--- src/rtl/weight_load_ctrl.sv ---
// -----------------------------------------------------------------------------
// weight_load_ctrl
//
// Purpose:
//   Streams the kernel weights of one conv layer from on-chip weight memory
//   into the KERNEL_SIZE x KERNEL_SIZE weight shift window feeding the PE
//   array.  Kernels are visited output channel outer, input channel inner.
//   For each kernel, KERNEL_SIZE*KERNEL_SIZE contiguous words are read, each
//   is forwarded with a one-cycle shift strobe, and kernel_ready is then held
//   until the conv engine signals kernel_consume.
//
// Optional build macro:
//   WLC_BIAS_EN - when defined, one bias word is stored after the last kernel
//                 of every output channel block.  It is read after that
//                 kernel's taps and presented on bias_out/bias_valid.  It never
//                 reaches the shift window.
//
// Ports:
//   clk, rst        clock, asynchronous active-high reset
//   start           one-cycle layer start, honoured only when idle
//   in_ch, out_ch   channel counts, latched on start
//   base_addr       address of the layer's first weight, latched on start
//   w_rd_en/w_addr  weight memory read request
//   w_rdata         weight memory read data, valid the cycle after w_rd_en
//   w_dout/w_shift  weight word and shift strobe to the window
//   kernel_ready    a complete kernel is resident in the window
//   kernel_consume  conv engine is finished with the resident kernel
//   cur_oc, cur_ic  channel coordinates of the resident kernel
//   busy            controller is not idle
//   done            one-cycle pulse once the last kernel has been consumed
//   bias_out        bias word (WLC_BIAS_EN only)
//   bias_valid      one-cycle bias qualifier (WLC_BIAS_EN only)
// -----------------------------------------------------------------------------
module weight_load_ctrl #(
   parameter int DWIDTH      = 16,
   parameter int KERNEL_SIZE = 3,
   parameter int ADDR_WIDTH  = 12,
   parameter int CH_WIDTH    = 6
) (
   input  logic                  clk,
   input  logic                  rst,
   input  logic                  start,
   input  logic [CH_WIDTH-1:0]   in_ch,
   input  logic [CH_WIDTH-1:0]   out_ch,
   input  logic [ADDR_WIDTH-1:0] base_addr,
   output logic                  w_rd_en,
   output logic [ADDR_WIDTH-1:0] w_addr,
   input  logic [DWIDTH-1:0]     w_rdata,
   output logic [DWIDTH-1:0]     w_dout,
   output logic                  w_shift,
   output logic                  kernel_ready,
   input  logic                  kernel_consume,
   output logic [CH_WIDTH-1:0]   cur_oc,
   output logic [CH_WIDTH-1:0]   cur_ic,
   output logic                  busy,
   output logic                  done
`ifdef WLC_BIAS_EN
   ,
   output logic [DWIDTH-1:0]     bias_out,
   output logic                  bias_valid
`endif
);

   localparam int TAPS  = KERNEL_SIZE * KERNEL_SIZE;
   // One spare count so the bias read can be issued after the last tap.
   localparam int TAP_W = $clog2(TAPS + 2);

   typedef enum logic [2:0] {
      S_IDLE,
      S_FETCH,
      S_DRAIN,
      S_READY,
      S_NEXT,
      S_DONE
   } state_t;

   state_t                r_state;
   logic [CH_WIDTH-1:0]   r_in_ch;
   logic [CH_WIDTH-1:0]   r_out_ch;
   logic [CH_WIDTH-1:0]   r_ic;
   logic [CH_WIDTH-1:0]   r_oc;
   logic [ADDR_WIDTH-1:0] r_ptr;
   logic [ADDR_WIDTH-1:0] r_addr;
   logic [TAP_W-1:0]      r_tap;
   logic                  r_rd_en;
   logic                  r_ready;
   logic                  r_busy;
   logic                  r_done;
   logic                  r_vld_p1;

   logic                  w_ic_last;
   logic                  w_oc_last;
   logic [TAP_W-1:0]      w_limit;

   assign w_ic_last = (r_ic == r_in_ch - 1'b1);
   assign w_oc_last = (r_oc == r_out_ch - 1'b1);

`ifdef WLC_BIAS_EN
   logic r_rd_bias;
   logic r_bias_vld_p1;

   // The last input channel of an oc block carries one extra (bias) read.
   assign w_limit = w_ic_last ? TAP_W'(TAPS + 1) : TAP_W'(TAPS);
`else
   assign w_limit = TAP_W'(TAPS);
`endif

   always_ff @(posedge clk or posedge rst) begin
      if (rst) begin
         r_state  <= S_IDLE;
         r_in_ch  <= '0;
         r_out_ch <= '0;
         r_ic     <= '0;
         r_oc     <= '0;
         r_ptr    <= '0;
         r_addr   <= '0;
         r_tap    <= '0;
         r_rd_en  <= 1'b0;
         r_ready  <= 1'b0;
         r_busy   <= 1'b0;
         r_done   <= 1'b0;
         r_vld_p1 <= 1'b0;
`ifdef WLC_BIAS_EN
         r_rd_bias     <= 1'b0;
         r_bias_vld_p1 <= 1'b0;
`endif
      end else begin
         // ---- stage p1: read data returns from memory ----
`ifdef WLC_BIAS_EN
         r_vld_p1      <= r_rd_en & ~r_rd_bias;
         r_bias_vld_p1 <= r_rd_en & r_rd_bias;
`else
         r_vld_p1      <= r_rd_en;
`endif

         // ---- stage p0: read request sequencing ----
         case (r_state)
            S_IDLE: begin
               r_rd_en <= 1'b0;
               if (start) begin
                  r_in_ch  <= in_ch;
                  r_out_ch <= out_ch;
                  r_ic     <= '0;
                  r_oc     <= '0;
                  r_busy   <= 1'b1;
                  if (in_ch == '0 || out_ch == '0) begin
                     r_ptr   <= base_addr;
                     r_state <= S_DONE;
                  end else begin
                     // First read goes out on this edge so w_rd_en is seen
                     // the cycle right after start.
                     r_rd_en <= 1'b1;
                     r_addr  <= base_addr;
                     r_ptr   <= base_addr + 1'b1;
                     r_tap   <= TAP_W'(1);
`ifdef WLC_BIAS_EN
                     r_rd_bias <= 1'b0;
`endif
                     r_state <= S_FETCH;
                  end
               end
            end

            S_FETCH: begin
               if (r_tap < w_limit) begin
                  r_rd_en <= 1'b1;
                  r_addr  <= r_ptr;
                  r_ptr   <= r_ptr + 1'b1;
                  r_tap   <= r_tap + 1'b1;
`ifdef WLC_BIAS_EN
                  // Only the read following the last tap can be the bias.
                  r_rd_bias <= (r_tap == TAP_W'(TAPS));
`endif
               end else begin
                  r_rd_en <= 1'b0;
`ifdef WLC_BIAS_EN
                  r_rd_bias <= 1'b0;
`endif
                  r_state <= S_DRAIN;
               end
            end

            S_DRAIN: begin
               // Final word is being shifted this cycle.
               r_ready <= 1'b1;
               r_state <= S_READY;
            end

            S_READY: begin
               if (kernel_consume) begin
                  r_ready <= 1'b0;
                  r_state <= S_NEXT;
               end
            end

            S_NEXT: begin
               if (!w_ic_last || !w_oc_last) begin
                  if (!w_ic_last) begin
                     r_ic <= r_ic + 1'b1;
                  end else begin
                     r_ic <= '0;
                     r_oc <= r_oc + 1'b1;
                  end
                  // Pointer carries on contiguously into the next kernel.
                  r_rd_en <= 1'b1;
                  r_addr  <= r_ptr;
                  r_ptr   <= r_ptr + 1'b1;
                  r_tap   <= TAP_W'(1);
`ifdef WLC_BIAS_EN
                  r_rd_bias <= 1'b0;
`endif
                  r_state <= S_FETCH;
               end else begin
                  r_done  <= 1'b1;
                  r_state <= S_DONE;
               end
            end

            S_DONE: begin
               // Arriving from NEXT the pulse is already up; arriving
               // straight from IDLE (empty layer) it is raised here first.
               if (r_done) begin
                  r_done  <= 1'b0;
                  r_busy  <= 1'b0;
                  r_state <= S_IDLE;
               end else begin
                  r_done <= 1'b1;
               end
            end

            default: begin
               r_state <= S_IDLE;
            end
         endcase
      end
   end

   assign w_rd_en      = r_rd_en;
   assign w_addr       = r_addr;
   assign w_shift      = r_vld_p1;
   // The memory's output register is the data stage aligned with w_shift;
   // the word is gated so the window input is quiet between strobes.
   assign w_dout       = r_vld_p1 ? w_rdata : '0;
   assign kernel_ready = r_ready;
   assign cur_oc       = r_oc;
   assign cur_ic       = r_ic;
   assign busy         = r_busy;
   assign done         = r_done;

`ifdef WLC_BIAS_EN
   assign bias_valid = r_bias_vld_p1;
   assign bias_out   = r_bias_vld_p1 ? w_rdata : '0;
`endif

endmodule

--- config.mk ---
export PLATFORM = ihp-sg13g2
export DESIGN_NAME = weight_load_ctrl
export DESIGN_NICKNAME = d
export VERILOG_FILES = /design/src/rtl/weight_load_ctrl.sv
export SDC_FILE = /design/constraint.sdc
export NUM_CORES = 1
export LEC_CHECK = 0
export BUFFER_PORTS_ARGS = -buffer_cell sg13g2_buf_2
export CORE_ASPECT_RATIO = 1.5
export CORE_MARGIN = 22
export CORE_UTILIZATION = 50
export DETAILED_ROUTE_END_ITERATION = 12
export PLACE_DENSITY = 0.78
export SYNTH_ARGS = -nofsm -noshare
export SYNTH_HDL_FRONTEND = slang
export SYNTH_SLANG_ARGS = --single-unit
--- constraint.sdc ---
create_clock -name clk -period 1.76 [get_ports clk]
set_clock_uncertainty 0.2 [all_clocks]
set_input_delay 0.264 -clock clk [delete_from_list [all_inputs] [get_ports clk]]
set_output_delay 0.264 -clock clk [all_outputs]
set_load 0.1 [all_outputs]
Word-level counts from Yosys, hierarchy flattened
Index checks and enable logic that the tools add are counted.
- word-level logic and storage cells: 102
- input port bits: 44
- bits in registers: 60
- output and inout bits: 45
- multiplexer cells: 43
- magnitude comparators: 1
- add/sub/neg operators: 7
- equal/unequal tests: 16
- reductions and logical operators: 22
- operators by type and width (operator ; number):
    $mux 12 ; 8
    $pmux 12 s3 ; 2
    $mux 6 ; 5
    $add 12x1->12 const B ; 2
    $pmux 6 s2 ; 2
    $mux 3 ; 6
    $ne 2x2->1 const B ; 9
    $pmux 3 s6 ; 1
    $mux 16 ; 1
    $mux 4 ; 4
    $add 6x1->6 const B ; 2
    $eq 6x6->1 ; 2
    $logic_not 6->1 ; 2
    $pmux 4 s3 ; 1
    $reduce_and 4->1 ; 3
    $sub 6x1->6 const B ; 2
    $mux 1 ; 9
    $reduce_and 2->1 ; 4
    $reduce_bool 2->1 ; 4
    $eq 3x2->1 const B ; 2
    $eq 3x3->1 const B ; 2
    $pmux 1 s2 ; 3
    $reduce_and 3->1 ; 2
    $reduce_and 5->1 ; 1
    8 further kinds ; 10

Depth between registers and ports, before layout
Gate-level depths: netlist (run 1).
- word-level depth: 6
- mapped depth: 11
- gate-level depth less buffers: 7

Worst setup path after synthesis (run 1)
OpenSTA, ideal clock, no wires.
- path type: flip-flop to flip-flop
- start: register r_oc[3], in the netlist cur_oc[3]
- end: register r_addr[0], in the netlist w_addr[0]
- required time: 1.440 ns
- slack: -0.363 ns
- clock period less this slack: 2.123 ns
- setup time: 0.120 ns
- cell stages (with the launch flop): 11
- buffers on the path: 3
- arrival: 1.803 ns
- path through: dfrbpq_1 > xnor2_1 > mux2_1 > mux2_1 > nor4_1 > a21o_1 > buf_8 > o21ai_1 > buf_4 > buf_8 > mux2_1
- word-level cells in the longest chain between the ends: 5
- RTL lines (item ; RTL line ; RTL):
    start: declaration ; 81 ; logic [CH_WIDTH-1:0] r_oc;
    start signal: assignment ; 202 ; r_oc <= r_oc + 1'b1;
    $eq 6x6->1 ; 96 ; assign w_oc_last = (r_oc == r_out_ch - 1'b1);
    $logic_not 1->1 ; 197 ; if (!w_ic_last || !w_oc_last) begin
    $logic_or 1x1->1 ; 197 ;
    $ne 2x2->1 (no source line) ; - ;
    $reduce_and 5->1 (no source line) ; - ;
    end signal: assignment ; 153 ; r_addr <= base_addr;
    end signal: assignment ; 167 ; r_addr <= r_ptr;
    end signal: assignment ; 206 ; r_addr <= r_ptr;
    end: declaration ; 83 ; logic [ADDR_WIDTH-1:0] r_addr;
No other way between the ends.
A chain may end at the register's enable or synchronous reset.

Final worst setup path (run 1)
- start: register r_out_ch[0]
- end: register r_ptr[11]
- word-level cells in the longest chain between the ends: 6
- RTL lines (item ; RTL line ; RTL):
    start: declaration ; 79 ; logic [CH_WIDTH-1:0] r_out_ch;
    start signal: assignment ; 142 ; r_out_ch <= out_ch;
    $sub 6x1->6 ; 96 ;
    $eq 6x6->1 ; 96 ;
    $logic_not 1->1 ; 197 ;
    $logic_or 1x1->1 ; 197 ;
    $ne 2x2->1 (no source line) ; - ;
    $reduce_and 4->1 (no source line) ; - ;
    end signal: assignment ; 154 ; r_ptr <= base_addr + 1'b1;
    end signal: assignment ; 168 ; r_ptr <= r_ptr + 1'b1;
    end signal: assignment ; 207 ; r_ptr <= r_ptr + 1'b1;
    end: declaration ; 82 ; logic [ADDR_WIDTH-1:0] r_ptr;
No other way between the ends.

==> Flow_metrics.wiki, run 1 <==
{| class="wikitable"
! Metric !! Value
|-
| Most crowded layer after global routing || Metal2
|-
| Vertical extent of the die || 187 microns
|-
| Gate count of the mapped netlist || 428
|-
| Clock insertion delay at the later pin of the skew report || roughly 0.29 ns
|-
| Final count of pins violating max slew || 0
|-
| Synth top area share || 43.3%
|-
| H-Tree Level Count || 4
|-
| Root buffer selected by CTS || sg13g2_buf_8
|-
| Highest-count cells in the layout ignoring fill and taps || 101 x sg13g2_buf_2, 58 x sg13g2_buf_1, 53 x sg13g2_dfrbpq_1, 41 x sg13g2_o21ai_1, 38 x sg13g2_mux2_1
|-
| Number of design-rule violations left by the first detailed-router iteration || between 300 and 400
|-
| Main synth FF type || sg13g2_dfrbpq_1
|-
| Critical Path Sink Type || register
|-
| Maximum clock frequency || between 500 and 600 MHz
|-
| Leakage || 335 nW
|-
| Violations in the final reports || max-fanout violations, negative setup slack
|-
| Biggest area consumer among synthesized cells || sg13g2_dfrbpq_1
|-
| DRC Markers || 0
|-
| Clock tree from TritonCTS || built
|-
| Total wire length after detailed routing || 16.4 mm
|-
| Number of max-fanout violations in the final report || 1
|-
| Total Metal4 wirelength after detailed routing || around 1.0 mm
|-
| Class of the tightest hold or removal check || register to register
|-
| Diodes inserted || 0
|-
| Synthesis-stage register bit count || 60
|-
| Global routing usage on Metal2 || a little over a quarter
|-
| WL Metal3 || 5.50 mm
|-
| Metal3 layer usage reported by global route || about a tenth
|-
| Buffers on Ports || between 80 and 90
|-
| Startpoint Class || register
|-
| Fraction of final layout cells with drive strength greater than 1 || between 20% and 30%
|-
| Relative max-transition margin || between 80 and 90%
|-
| Row count || 37
|-
| Hold violation count in the final report || 0
|-
| Inserted Clock Buffers || 17
|-
| DR vias/cell || between 6 and 7
|-
| Number of nets in the finished design || 640
|-
| Final core occ || between 60% and 70%
|-
| Unique cell type count in the Yosys netlist || 32
|-
| Via Count || 3812
|-
| Max-capacitance violation count || 0
|-
| Worst Slack Setup Final || -0.00831 ns
|-
| Initial Util || 51.1%
|-
| Ranking of synthesized cells by area || sg13g2_dfrbpq_1 43%, sg13g2_mux2_1 10%, sg13g2_o21ai_1 5.5%, sg13g2_a21oi_1 4.3%, sg13g2_nand2_1 3.5%
|-
| Total grt overflow || 0
|-
| Core ar. || 0.0133 sq mm
|-
| Estimated wirelength of the detail-placed design || 12.7 mm
|-
| Via count of the first global-routing pass || approximately 3700
|-
| Data required, critical path || approximately 1.7 ns
|-
| Period minus WS final || around 1.8 ns
|-
| Yosys warning count || 1
|-
| Chip Width || 139 microns
|-
| Peak supply drop || about 8300 uV
|-
| Boundary pin count || 89
|-
| Number of setup violations in the final report || 3
|-
| Post-detailed-route wirelength per cell || about 27 microns
|-
| Pin slew with the least headroom to its limit || 0.255 ns
|-
| Maximum buffer depth of the clock tree || 2
|-
| Number of antenna violations at the first check in global routing || 0
|-
| Mapped Avg Cell Area || 15.9 sq um
|-
| Most common library cell in the layout ignoring fill and taps || sg13g2_buf_2
|-
| Total standard cell area after synthesis || around 0.0068 sq mm
|-
| Overall fraction of global-route tracks in use || under 10%
|-
| CTS sink count || 60
|-
| Clock-pin slew on the worst setup and hold paths || ~0.03 ns
|-
| Synthesized net count || around 470
|-
| RSZ-0062 raised after global routing || yes
|-
| Status || finished with violations
|-
| Maximum number of pins on one net before global-route repair || 17
|-
| Critical path start-end classification || register to register
|-
| Cell Pwr Density || 972 mW/mm^2
|-
| Post-detailed-route count of antenna-violating nets || 0
|-
| Area grow syn2layout || 33.4%
|-
| Routed length on Metal2 || 9.88 mm
|-
| Final Cycle Share || 100%
|-
| Die area || ~0.026 sq mm
|-
| Maximum fanout along the worst path || 7
|-
| Wire length of the first global-routing pass || between 20 and 25 mm
|-
| First-pass detailed-route iteration total || 5
|-
| Global-route track usage on Metal4 || less than 1%
|-
| Global placer's final weighted congestion || 0.528
|-
| Crit path arrival time || 1.72 ns
|-
| Portion of the post-synthesis area used by sequential elements || a little over two fifths
|-
| Pre-CTS setup slack || -0.0517 ns
|-
| Tap cells || 0
|}
[power by group]
group | switching [W] | internal, W
combinational | 0.00252 | 0.00140
clock | 0.000510 | 0.00136
sequential | 0.000323 | 0.00270
[state kept, by name (all words and copies together), names as in the netlist]
register and cells:
cur_oc 6, w_rd_en 1, r_tap 4, busy 1, r_out_ch 6, r_in_ch 6, w_shift 1, done 1
r_state 3, w_addr 12, r_ptr 12, kernel_ready 1, cur_ic 6
[cell usage after synthesis, types with 3 or more instances]
master,n
sg13g2_nand2_1,33
sg13g2_buf_1,21
sg13g2_a21o_1,9
sg13g2_a21oi_1,32
sg13g2_inv_1,20
sg13g2_a22oi_1,6
sg13g2_mux2_1,38
sg13g2_nand4_1,7
sg13g2_dfrbpq_1,60
sg13g2_or4_1,4
sg13g2_nor4_2,4
sg13g2_nor2_1,27
sg13g2_xor2_1,8
sg13g2_o21ai_1,41
sg13g2_a221oi_1,10
sg13g2_xnor2_1,12
sg13g2_buf_2,5
sg13g2_nor3_1,16
sg13g2_nand2b_1,8
sg13g2_and2_1,26
sg13g2_nor2b_1,9
sg13g2_nand3_1,8
sg13g2_or3_1,3
sg13g2_nor4_1,8
[final cells by class]
| class | instances | area, sq um |
|---|---|---|
| clock buffers | 17 | 749 |
| clock inverters | 4 | 21.8 |
| fillers | 635 | 4230 |
| inverters | 20 | 109 |
| multi-input cells | 318 | 3540 |
| flip-flops and latches | 60 | 2950 |
| repair buffers | 179 | 1690 |
[worst max-delay path: stages, from the launching register on]
cell and delay, ns:
sg13g2_dfrbpq_2 0.21, sg13g2_or3_1 0.19, sg13g2_mux2_1 0.13, sg13g2_mux2_1 0.12, sg13g2_nor4_2 0.17, sg13g2_a21o_1 0.18
sg13g2_buf_2 0.11, sg13g2_nand2_2 0.09, sg13g2_buf_1 0.09, sg13g2_a221oi_1 0.13
[metal layers]
| metal | up-vias | part of all wire [%] |
|---|---|---|
| Metal5 | - | 0 |
| Metal4 | 0 | 6.3 |
| Metal3 | 173 | 34 |
| Metal2 | 1743 | 60 |
| Metal1 | 1896 | - |
[final timing paths]
path	from	endpoint	slack, ns	cells past startpoint
min in group asynchronous	rst	w_addr[2]	0.15	2
max reg2reg	r_out_ch[0]	r_ptr[11]	-0.008	9
min	w_rd_en	w_shift	0.02	0
max in group asynchronous	rst	cur_oc[3]	0.80	4
min reg2reg	w_rd_en	w_shift	0.02	0
max	r_out_ch[0]	r_ptr[11]	-0.008	9
[metrics by stage]
step | power (W) | area [sq um] | hold WS [ns] | std cells | setup TNS [ns]
finish | 0.00881 | 9060 | 0.0246 | 598 | -0.00946
global route | 0.00922 | 9060 | 0.0226 | 598 | -2.22
CTS | 0.00863 | 8880 | 0.0164 | 589 | 0
detailed placement | 0.00670 | 7880 | 0.0174 | 554 | -0.648
global placement | 0.00660 | 7880 | 0.0180 | 554 | 0
floorplan | 0.00590 | 6850 | 0.0805 | 428 | -8.40
[logic make-up (layout without fill, tap and decap cells)]
kind of cell / count (synthesis) / in the layout / share of synthesized area [%]
multiplexers: 38 / 38 / 10.2
XOR/XNOR: 20 / 20 / 4.27
buffers and inverters: 50 / 220 / 5.64
AO/OA/AOI/OAI: 98 / 98 / 14.5
flip-flops: 60 / 60 / 43.3
AND/OR/NAND/NOR: 162 / 162 / 22.1
[what timing repair did]
item                                   CTS  global route
setup endpoints to repair               22            42
pin swaps                                4             7
resized for setup                        5            27
setup buffers                            2             9
endpoints found under the hold margin   12             0
hold buffers                            12             0
No activity file was read; power rests on OpenSTA's default activity.
==> run 2: changes to the inputs <==
--- a/config.mk
+++ b/config.mk
@@ -8,9 +8,8 @@
 export BUFFER_PORTS_ARGS = -buffer_cell sg13g2_buf_2
 export CORE_ASPECT_RATIO = 1.5
 export CORE_MARGIN = 22
-export CORE_UTILIZATION = 50
+export CORE_UTILIZATION = 30
 export DETAILED_ROUTE_END_ITERATION = 12
-export PLACE_DENSITY = 0.78
 export SYNTH_ARGS = -nofsm -noshare
 export SYNTH_HDL_FRONTEND = slang
 export SYNTH_SLANG_ARGS = --single-unit
==> constraint.sdc (replaced) <==
create_clock -name clk -period 2.2 [get_ports clk]
set_clock_uncertainty 0.2 [all_clocks]
set_input_delay 0.33 -clock clk [delete_from_list [all_inputs] [get_ports clk]]
set_output_delay 0.33 -clock clk [all_outputs]
set_load 0.1 [all_outputs]
==> run 2 against run 1 <==
  * The flow finishes with violations (max-fanout violations)
  * Die area is 47% higher
  * Clock power fell by 20%
  * Sequential cell count unchanged
  * Total power shrank 22%
  * Sequential power is 20% lower
  * Global-route usage shrank 2.9 points
  * Hold slack got worse by 0.0012 ns
  * Register-to-register slack better by 0.18 ns
  * Non-clock buffer count shrank 47
  * First-iteration DRC count down 45%
  * Combinational power down 25%
  * Largest cell class unchanged
==> Flow_metrics.wiki, run 2 (synthesis gave the netlist of run 1 again) <==
{| class="wikitable"
! Metric !! Value
|-
| Status || finished with violations
|-
| Violations in the final reports || max-fanout violations
|-
| Critical path's largest stage delay || 0.25 ns (+0.04 ns)
|-
| Period minus WS final || 2.03 ns (+0.259 ns)
|-
| Die area || 0.0381 sq mm (+47%)
|-
| Total design power || 0.00687 W (-22%)
|-
| Total wire length after detailed routing || 16.5 mm (+0.29%)
|-
| Post-detailed-route wirelength per cell || 29.9 microns (+8.8%)
|-
| Leakage || 910 nW (+170%)
|-
| Maximum clock frequency || 493 MHz (-13%)
|-
| Critical path start-end classification || register to register
|-
| First-pass detailed-route iteration total || 4 (-1)
|-
| Part of the total power dissipated in sequential elements || 35.2% (+0.9 points)
|-
| Via count of the first global-routing pass || 3568 (-3.1%)
|-
| Number of design-rule violations left by the first detailed-router iteration || 197 (-45%)
|-
| Pin slew with the least headroom to its limit || 0.526 ns (+0.271 ns)
|-
| Min-Delay Startpoint || w_rd_en
|-
| Class of the tightest hold or removal check || register to register
|-
| Accumulated negative setup slack || 0 ns (+0.00946 ns)
|-
| Cell area after placement || 0.00765 sq mm (-2.9%)
|-
| Crit path arrival time || 1.99 ns (+0.27 ns)
|-
| Max-capacitance violation count || 0 (unchanged)
|-
| Clock-pin slew on the worst setup and hold paths || 0.03 ns (about the same)
|-
| Total grt overflow || 0 (unchanged)
|-
| Relative max-transition margin || 79.0% (-11 points)
|-
| Number of antenna violations at the first check in global routing || 0 (unchanged)
|-
| Via Count || 3551 (-6.8%)
|-
| Most common library cell in the layout ignoring fill and taps || sg13g2_buf_2
|-
| Maximum buffer depth of the clock tree || 2 (unchanged)
|-
| Clock insertion delay at the later pin of the skew report || 0.30 ns (about the same)
|-
| Number of setup violations in the final report || 0 (-3)
|-
| Overall fraction of global-route tracks in use || 5.85% (-2.9 points)
|-
| Tap cells || 0 (unchanged)
|-
| DR vias/cell || 6.44 (+1.1%)
|-
| Data required, critical path || 2.16 ns (+0.45 ns)
|-
| Final core occ || 38.1% (-30 points)
|-
| Number of hold buffers added after cts || 0 (-12)
|-
| Depth of the worst register-to-register path || 9 (unchanged)
|-
| Terminus of the critical flop-to-flop path || r_ptr[0]
|-
| Buffers on Ports || 88 (unchanged)
|-
| Area grow syn2layout || 24.5%
|-
| CTS sink count || 60 (unchanged)
|-
| Core ar. || 0.0222 sq mm (+67%)
|-
| Switching power share of the total || 38.4% (+0.34 points)
|-
| Reg-to-reg critical path startpoint || r_in_ch[1]
|-
| Worst Hold Path EP || w_shift
|-
| Maximum number of pins on one net before global-route repair || 17 (unchanged)
|-
| Number of nets in the finished design || 593 (-7.3%)
|-
| Reg-to-reg slack, setup || 0.17 ns (+0.18 ns)
|-
| H-Tree Level Count || 4 (unchanged)
|-
| Maximum fanout along the worst path || 8 (+1)
|-
| Part of the total power dissipated in the clock network || 21.9% (+0.6 points)
|-
| Root buffer selected by CTS || sg13g2_buf_8
|-
| Row count || 48 (+30%)
|-
| Startpoint Class || register
|-
| Fraction of final layout cells with drive strength greater than 1 || 21.8% (-3.0 points)
|-
| Critical Path Sink Type || register
|-
| Post-detailed-route count of antenna-violating nets || 0 (unchanged)
|-
| Final count of pins violating max slew || 0 (unchanged)
|-
| Wire length of the first global-routing pass || 24.7 mm (-0.37%)
|-
| Boundary pin count || 89 (unchanged)
|-
| Cell Pwr Density || 812 mW/mm^2 (-17%)
|-
| Hold violation count in the final report || 0 (unchanged)
|-
| Worst Hold Path Cells || 0 (unchanged)
|-
| Final Cycle Share || 92.1% (-8.3 points)
|-
| Peak supply drop || 30000 uV (+260%)
|-
| Inserted Clock Buffers || 17 (unchanged)
|-
| Final Instance Area || 0.00846 sq mm (-6.6%)
|-
| Slowest cell on the critical path || sg13g2_a21o_1
|-
| Global placer's final weighted congestion || 0.541 (+2.6%)
|-
| Number of max-fanout violations in the final report || 1 (unchanged)
|-
| Clock tree from TritonCTS || built
|-
| Number of filler instances in the final layout || 1417 (+120%)
|-
| Highest-count cells in the layout ignoring fill and taps || 93 x sg13g2_buf_2, 60 x sg13g2_dfrbpq_1, 41 x sg13g2_o21ai_1, 38 x sg13g2_mux2_1, 36 x sg13g2_buf_1
|-
| Chip Width || 167 microns (+20%)
|-
| CP Cell Sequence || nor4_2 > xnor2_1 > a221oi_1 > nor3_2 > a21o_1 > buf_2 > buf_1 > a21oi_1 > o21ai_1
|-
| Vertical extent of the die || 228 microns (+22%)
|-
| Diodes inserted || 0 (unchanged)
|-
| Relative contribution of combinational cells to total power || 42.9% (-1.6 points)
|-
| Power Internal || 0.00423 W (-22%)
|-
| Estimated wirelength of the detail-placed design || 13.2 mm (+3.6%)
|-
| Initial Util || 30.6% (-21 points)
|-
| DRC Markers || 0 (unchanged)
|-
| Final hold slack || 0.0234 ns (-0.00123 ns)
|-
| Switching component of the power || 0.00264 W (-21%)
|-
| RSZ-0062 raised after global routing || no
|}
run 2: cell count changes in the layout (fill, tap and decap cells not counted), moves of 7 or more:
cell	before	now
sg13g2_dfrbpq_2	7	0
sg13g2_dlygate4sd3_1	12	0
sg13g2_buf_1	58	36
sg13g2_dfrbpq_1	53	60
sg13g2_buf_2	101	93
run 2: layer usage:
metal / track usage (%) / up-vias / wire (microns)
Metal5: 0 / - / 0
Metal4: 0 / 0 / 283
Metal3: 8.89 / 84 / 7070
Metal2: 15.3 / 1665 / 9100
Metal1: - / 1802 / -
run 2: worst max path at each step:
stage                    start        end  slack (ns)
floorplan            cur_oc[3]  w_addr[0]        0.08
global placement     cur_oc[3]  w_addr[3]        0.13
detailed placement  r_in_ch[0]  w_addr[9]        0.05
CTS                 r_in_ch[1]  w_addr[7]      0.0001
global route        r_in_ch[1]   r_ptr[0]        0.04
finish              r_in_ch[1]   r_ptr[0]        0.17
run 2: what timing repair did:
action | CTS | global route
setup endpoints to repair | 0 | 14
hold endpoints to repair | 0 | 0
setup buffers | 0 | 1
resized for setup | 0 | 1
run 2: worst max-delay path, delay by kind of cell, from the launching register on:
| kind | cells | cell delay (ns) |
|---|---|---|
| xor gates and xnor gates | 1 | 0.14 |
| and+or+nand+nor | 2 | 0.43 |
| AOI/OAI and AO/OA | 4 | 0.56 |
| DFF | 1 | 0.23 |
| buffers and inverters | 2 | 0.32 |
run 2: through the flow:
step,std cells,worst slack (ns)
after floorplan,428,0.0768
after global placement,529,0.131
after detailed placement,529,0.0526
after CTS,550,0.000118
after global routing,551,0.0389
final,551,0.173
run 2: power by group through the flow:
stage                     logic [W]  clock network, W  registers, W
after floorplan             0.00174                 0       0.00294
after global placement      0.00285                 0       0.00241
after detailed placement    0.00291                 0       0.00243
after CTS                   0.00292           0.00152       0.00242
after global routing        0.00315           0.00157       0.00246
final                       0.00295           0.00150       0.00242
run 2: cell type report:
type / instances / area, sq um / area share [%]
repair buffers: 132 / 1160 / 13.7
inverters: 20 / 109 / 1.29
flip-flops and latches: 60 / 2940 / 34.8
clock buffers: 17 / 749 / 8.86
multi-input cells: 318 / 3480 / 41.1
clock inverters: 4 / 21.8 / 0.257
==> run 3: changes to the inputs <==
--- a/config.mk
+++ b/config.mk
@@ -9,6 +9,7 @@
 export CORE_ASPECT_RATIO = 1.5
 export CORE_MARGIN = 22
 export CORE_UTILIZATION = 30
+export CTS_BUF_LIST = sg13g2_buf_16
 export DETAILED_ROUTE_END_ITERATION = 12
 export SYNTH_ARGS = -nofsm -noshare
 export SYNTH_HDL_FRONTEND = slang
==> run 3 against run 2 <==
  * The run still ends with max-fanout violations unresolved
  * Setup slack got worse by 0.0027 ns
  * Non-clock buffer count unchanged
  * Hold slack got worse by 0.0011 ns
  * Register-to-register slack about the same
  * Fmax shrank 0.13%
  * Sequential cell count stayed put
  * Global-route usage about the same
  * Combinational power about the same
  * Final area up 0.26%
  * Clock-buffer cell count did not move
  * First-iteration DRC count decreased by 2.5%
  * Cell count is the same
  * Critical path type unchanged
  * Largest cell class unchanged
==> Flow_metrics.wiki, run 3 (synthesis gave the netlist of run 1 again) <==
{| class="wikitable"
! Metric !! Value
|-
| First-pass detailed-route iteration total || 4 (unchanged)
|-
| Number of antenna violations at the first check in global routing || 0 (unchanged)
|-
| Peak supply drop || 13400 uV (-55%)
|-
| Boundary pin count || 89 (unchanged)
|-
| Switching power share of the total || 38.3% (-0.14 points)
|-
| Critical Path Sink Type || register
|-
| Estimated wirelength of the detail-placed design || 13.2 mm (unchanged)
|-
| Number of nets in the finished design || 593 (unchanged)
|-
| Final count of pins violating max slew || 0 (unchanged)
|-
| Number of setup violations in the final report || 0 (unchanged)
|-
| Most common library cell in the layout ignoring fill and taps || sg13g2_buf_2
|-
| Violations in the final reports || max-fanout violations
|-
| Pin slew with the least headroom to its limit || 0.526 ns (-0.0000118 ns)
|-
| WL Metal3 || 7.06 mm (-0.14%)
|-
| Maximum clock frequency || 493 MHz (-0.13%)
|-
| Relative max-transition margin || 79.0% (about the same)
|-
| Number of max-fanout violations in the final report || 1 (unchanged)
|-
| Total Metal4 wirelength after detailed routing || 278 microns (-1.8%)
|-
| Maximum number of pins on one net before global-route repair || 17 (unchanged)
|-
| Switching component of the power || 0.00264 W (about the same)
|-
| Chip Width || 167 microns (unchanged)
|-
| Clock tree from TritonCTS || built
|-
| Clock-pin slew on the worst setup and hold paths || 0.02 ns (about the same)
|-
| Die area || 0.0381 sq mm (unchanged)
|-
| Routed length on Metal2 || 9.08 mm (-0.16%)
|-
| Row count || 48 (unchanged)
|-
| Worst Slack Setup Final || 0.170 ns (-0.00271 ns)
|-
| Core ar. || 0.0222 sq mm (unchanged)
|-
| Wire length of the first global-routing pass || 24.7 mm (about the same)
|-
| Hold violation count in the final report || 0 (unchanged)
|-
| Post-detailed-route count of antenna-violating nets || 0 (unchanged)
|-
| Initial Util || 30.6% (unchanged)
|-
| Startpoint Class || register
|-
| Leakage || 910 nW (about the same)
|-
| Data required, critical path || 2.08 ns (-0.08 ns)
|-
| Critical path start-end classification || register to register
|-
| Area grow syn2layout || 24.8%
|-
| Buffers on Ports || 88 (unchanged)
|-
| Part of the total power dissipated in the clock network || 22.1% (+0.2 points)
|-
| H-Tree Level Count || 4 (unchanged)
|-
| Inserted Clock Buffers || 17 (unchanged)
|-
| Maximum fanout along the worst path || 8 (unchanged)
|-
| Maximum buffer depth of the clock tree || 2 (unchanged)
|-
| Part of the total power dissipated in sequential elements || 35.1% (about the same)
|-
| Pre-CTS setup slack || 0.0526 ns (unchanged)
|-
| Class of the tightest hold or removal check || register to register
|-
| Period minus WS final || 2.03 ns (+0.00271 ns)
|-
| Total wire length after detailed routing || 16.4 mm (-0.18%)
|-
| Root buffer selected by CTS || sg13g2_buf_16
|-
| Accumulated negative setup slack || 0 ns (unchanged)
|-
| Global placer's final weighted congestion || 0.541 (unchanged)
|-
| RSZ-0062 raised after global routing || no
|-
| Final Cycle Share || 92.3% (+0.12 points)
|-
| Power Internal || 0.00426 W (+0.63%)
|-
| Multi-input gate area || 0.00348 sq mm (unchanged)
|-
| DR vias/cell || 6.43 (-0.20%)
|-
| Clock insertion delay at the later pin of the skew report || 0.22 ns (-0.08 ns)
|-
| Highest-count cells in the layout ignoring fill and taps || 93 x sg13g2_buf_2, 60 x sg13g2_dfrbpq_1, 41 x sg13g2_o21ai_1, 38 x sg13g2_mux2_1, 36 x sg13g2_buf_1
|-
| Number of design-rule violations left by the first detailed-router iteration || 192 (-2.5%)
|-
| Tap cells || 0 (unchanged)
|-
| Via count of the first global-routing pass || 3568 (unchanged)
|-
| Max-capacitance violation count || 0 (unchanged)
|-
| Number of filler instances in the final layout || 1415 (-0.14%)
|-
| Status || finished with violations
|-
| Crit path arrival time || 1.91 ns (-0.08 ns)
|-
| Total grt overflow || 0 (unchanged)
|-
| Overall fraction of global-route tracks in use || 5.84% (-0.0078 points)
|-
| Relative contribution of combinational cells to total power || 42.8% (about the same)
|-
| Post-detailed-route wirelength per cell || 29.8 microns (-0.18%)
|-
| Fraction of final layout cells with drive strength greater than 1 || 21.8% (unchanged)
|-
| Diodes inserted || 0 (unchanged)
|-
| DRC Markers || 0 (unchanged)
|-
| Vertical extent of the die || 228 microns (unchanged)
|-
| Cell Pwr Density || 813 mW/mm^2 (+0.15%)
|-
| Sequential cell area || 0.00294 sq mm (unchanged)
|-
| Via Count || 3544 (-0.20%)
|-
| CTS sink count || 60 (unchanged)
|-
| Final hold slack || 0.0223 ns (-0.00111 ns)
|}
[run 3: routing by layer]
metal	global-route usage, %	part of all wire (%)
Metal3	8.86	43
Metal5	0	0
Metal2	15.3	55
Metal4	0	1.7
[run 3: layout make-up]
cell class	instances	share of cell area, %
multi-input cells	318	41.0
repair buffers	132	13.7
inverters	20	1.28
flip-flops and latches	60	34.7
clock buffers	17	9.09
clock inverters	4	0.257
[run 3: power groups by stage]
| stage | registers [W] | clock network [W] | logic, W |
|---|---|---|---|
| finish | 0.00242 | 0.00153 | 0.00295 |
| global route | 0.00246 | 0.00159 | 0.00315 |
| CTS | 0.00242 | 0.00154 | 0.00292 |
| detailed placement | 0.00243 | 0 | 0.00291 |
| global placement | 0.00241 | 0 | 0.00285 |
| floorplan | 0.00294 | 0 | 0.00174 |
[run 3: repair_timing]
action / in CTS / in global routing
setup buffers: 0 / 1
endpoints found under the setup margin: 0 / 14
resized for setup: 0 / 1
hold endpoints to repair: 0 / 0
hold buffers: 0 / 0
[run 3: worst max-delay path, stage by stage, from the launching register on]
cell	delay (ns)
sg13g2_dfrbpq_1	0.23
sg13g2_nor4_2	0.22
sg13g2_xnor2_1	0.14
sg13g2_a221oi_1	0.13
sg13g2_nor3_2	0.21
sg13g2_a21o_1	0.25
sg13g2_buf_2	0.17
sg13g2_buf_1	0.16
sg13g2_a21oi_1	0.09
sg13g2_o21ai_1	0.09
[run 3: worst paths after layout]
kind / from / endpoint / slack (ns) / depth (start not counted)
max: r_in_ch[1] / r_ptr[0] / 0.17 / 9
min: w_rd_en / w_shift / 0.02 / 0
max reg2reg: r_in_ch[1] / r_ptr[0] / 0.17 / 9
min reg2reg: w_rd_en / w_shift / 0.02 / 0
max in group asynchronous: rst / r_out_ch[3] / 1.03 / 4
min in group asynchronous: rst / r_in_ch[3] / 0.24 / 2
[run 3: stage by stage]
step	power [W]	utilization, %	area, sq um	cells
after floorplan	0.00468	-	6790	428
after global placement	0.00526	34.5	7650	529
after detailed placement	0.00533	34.5	7650	529
after CTS	0.00688	38.0	8440	550
after global routing	0.00720	38.2	8480	551
final	0.00689	38.2	8480	551
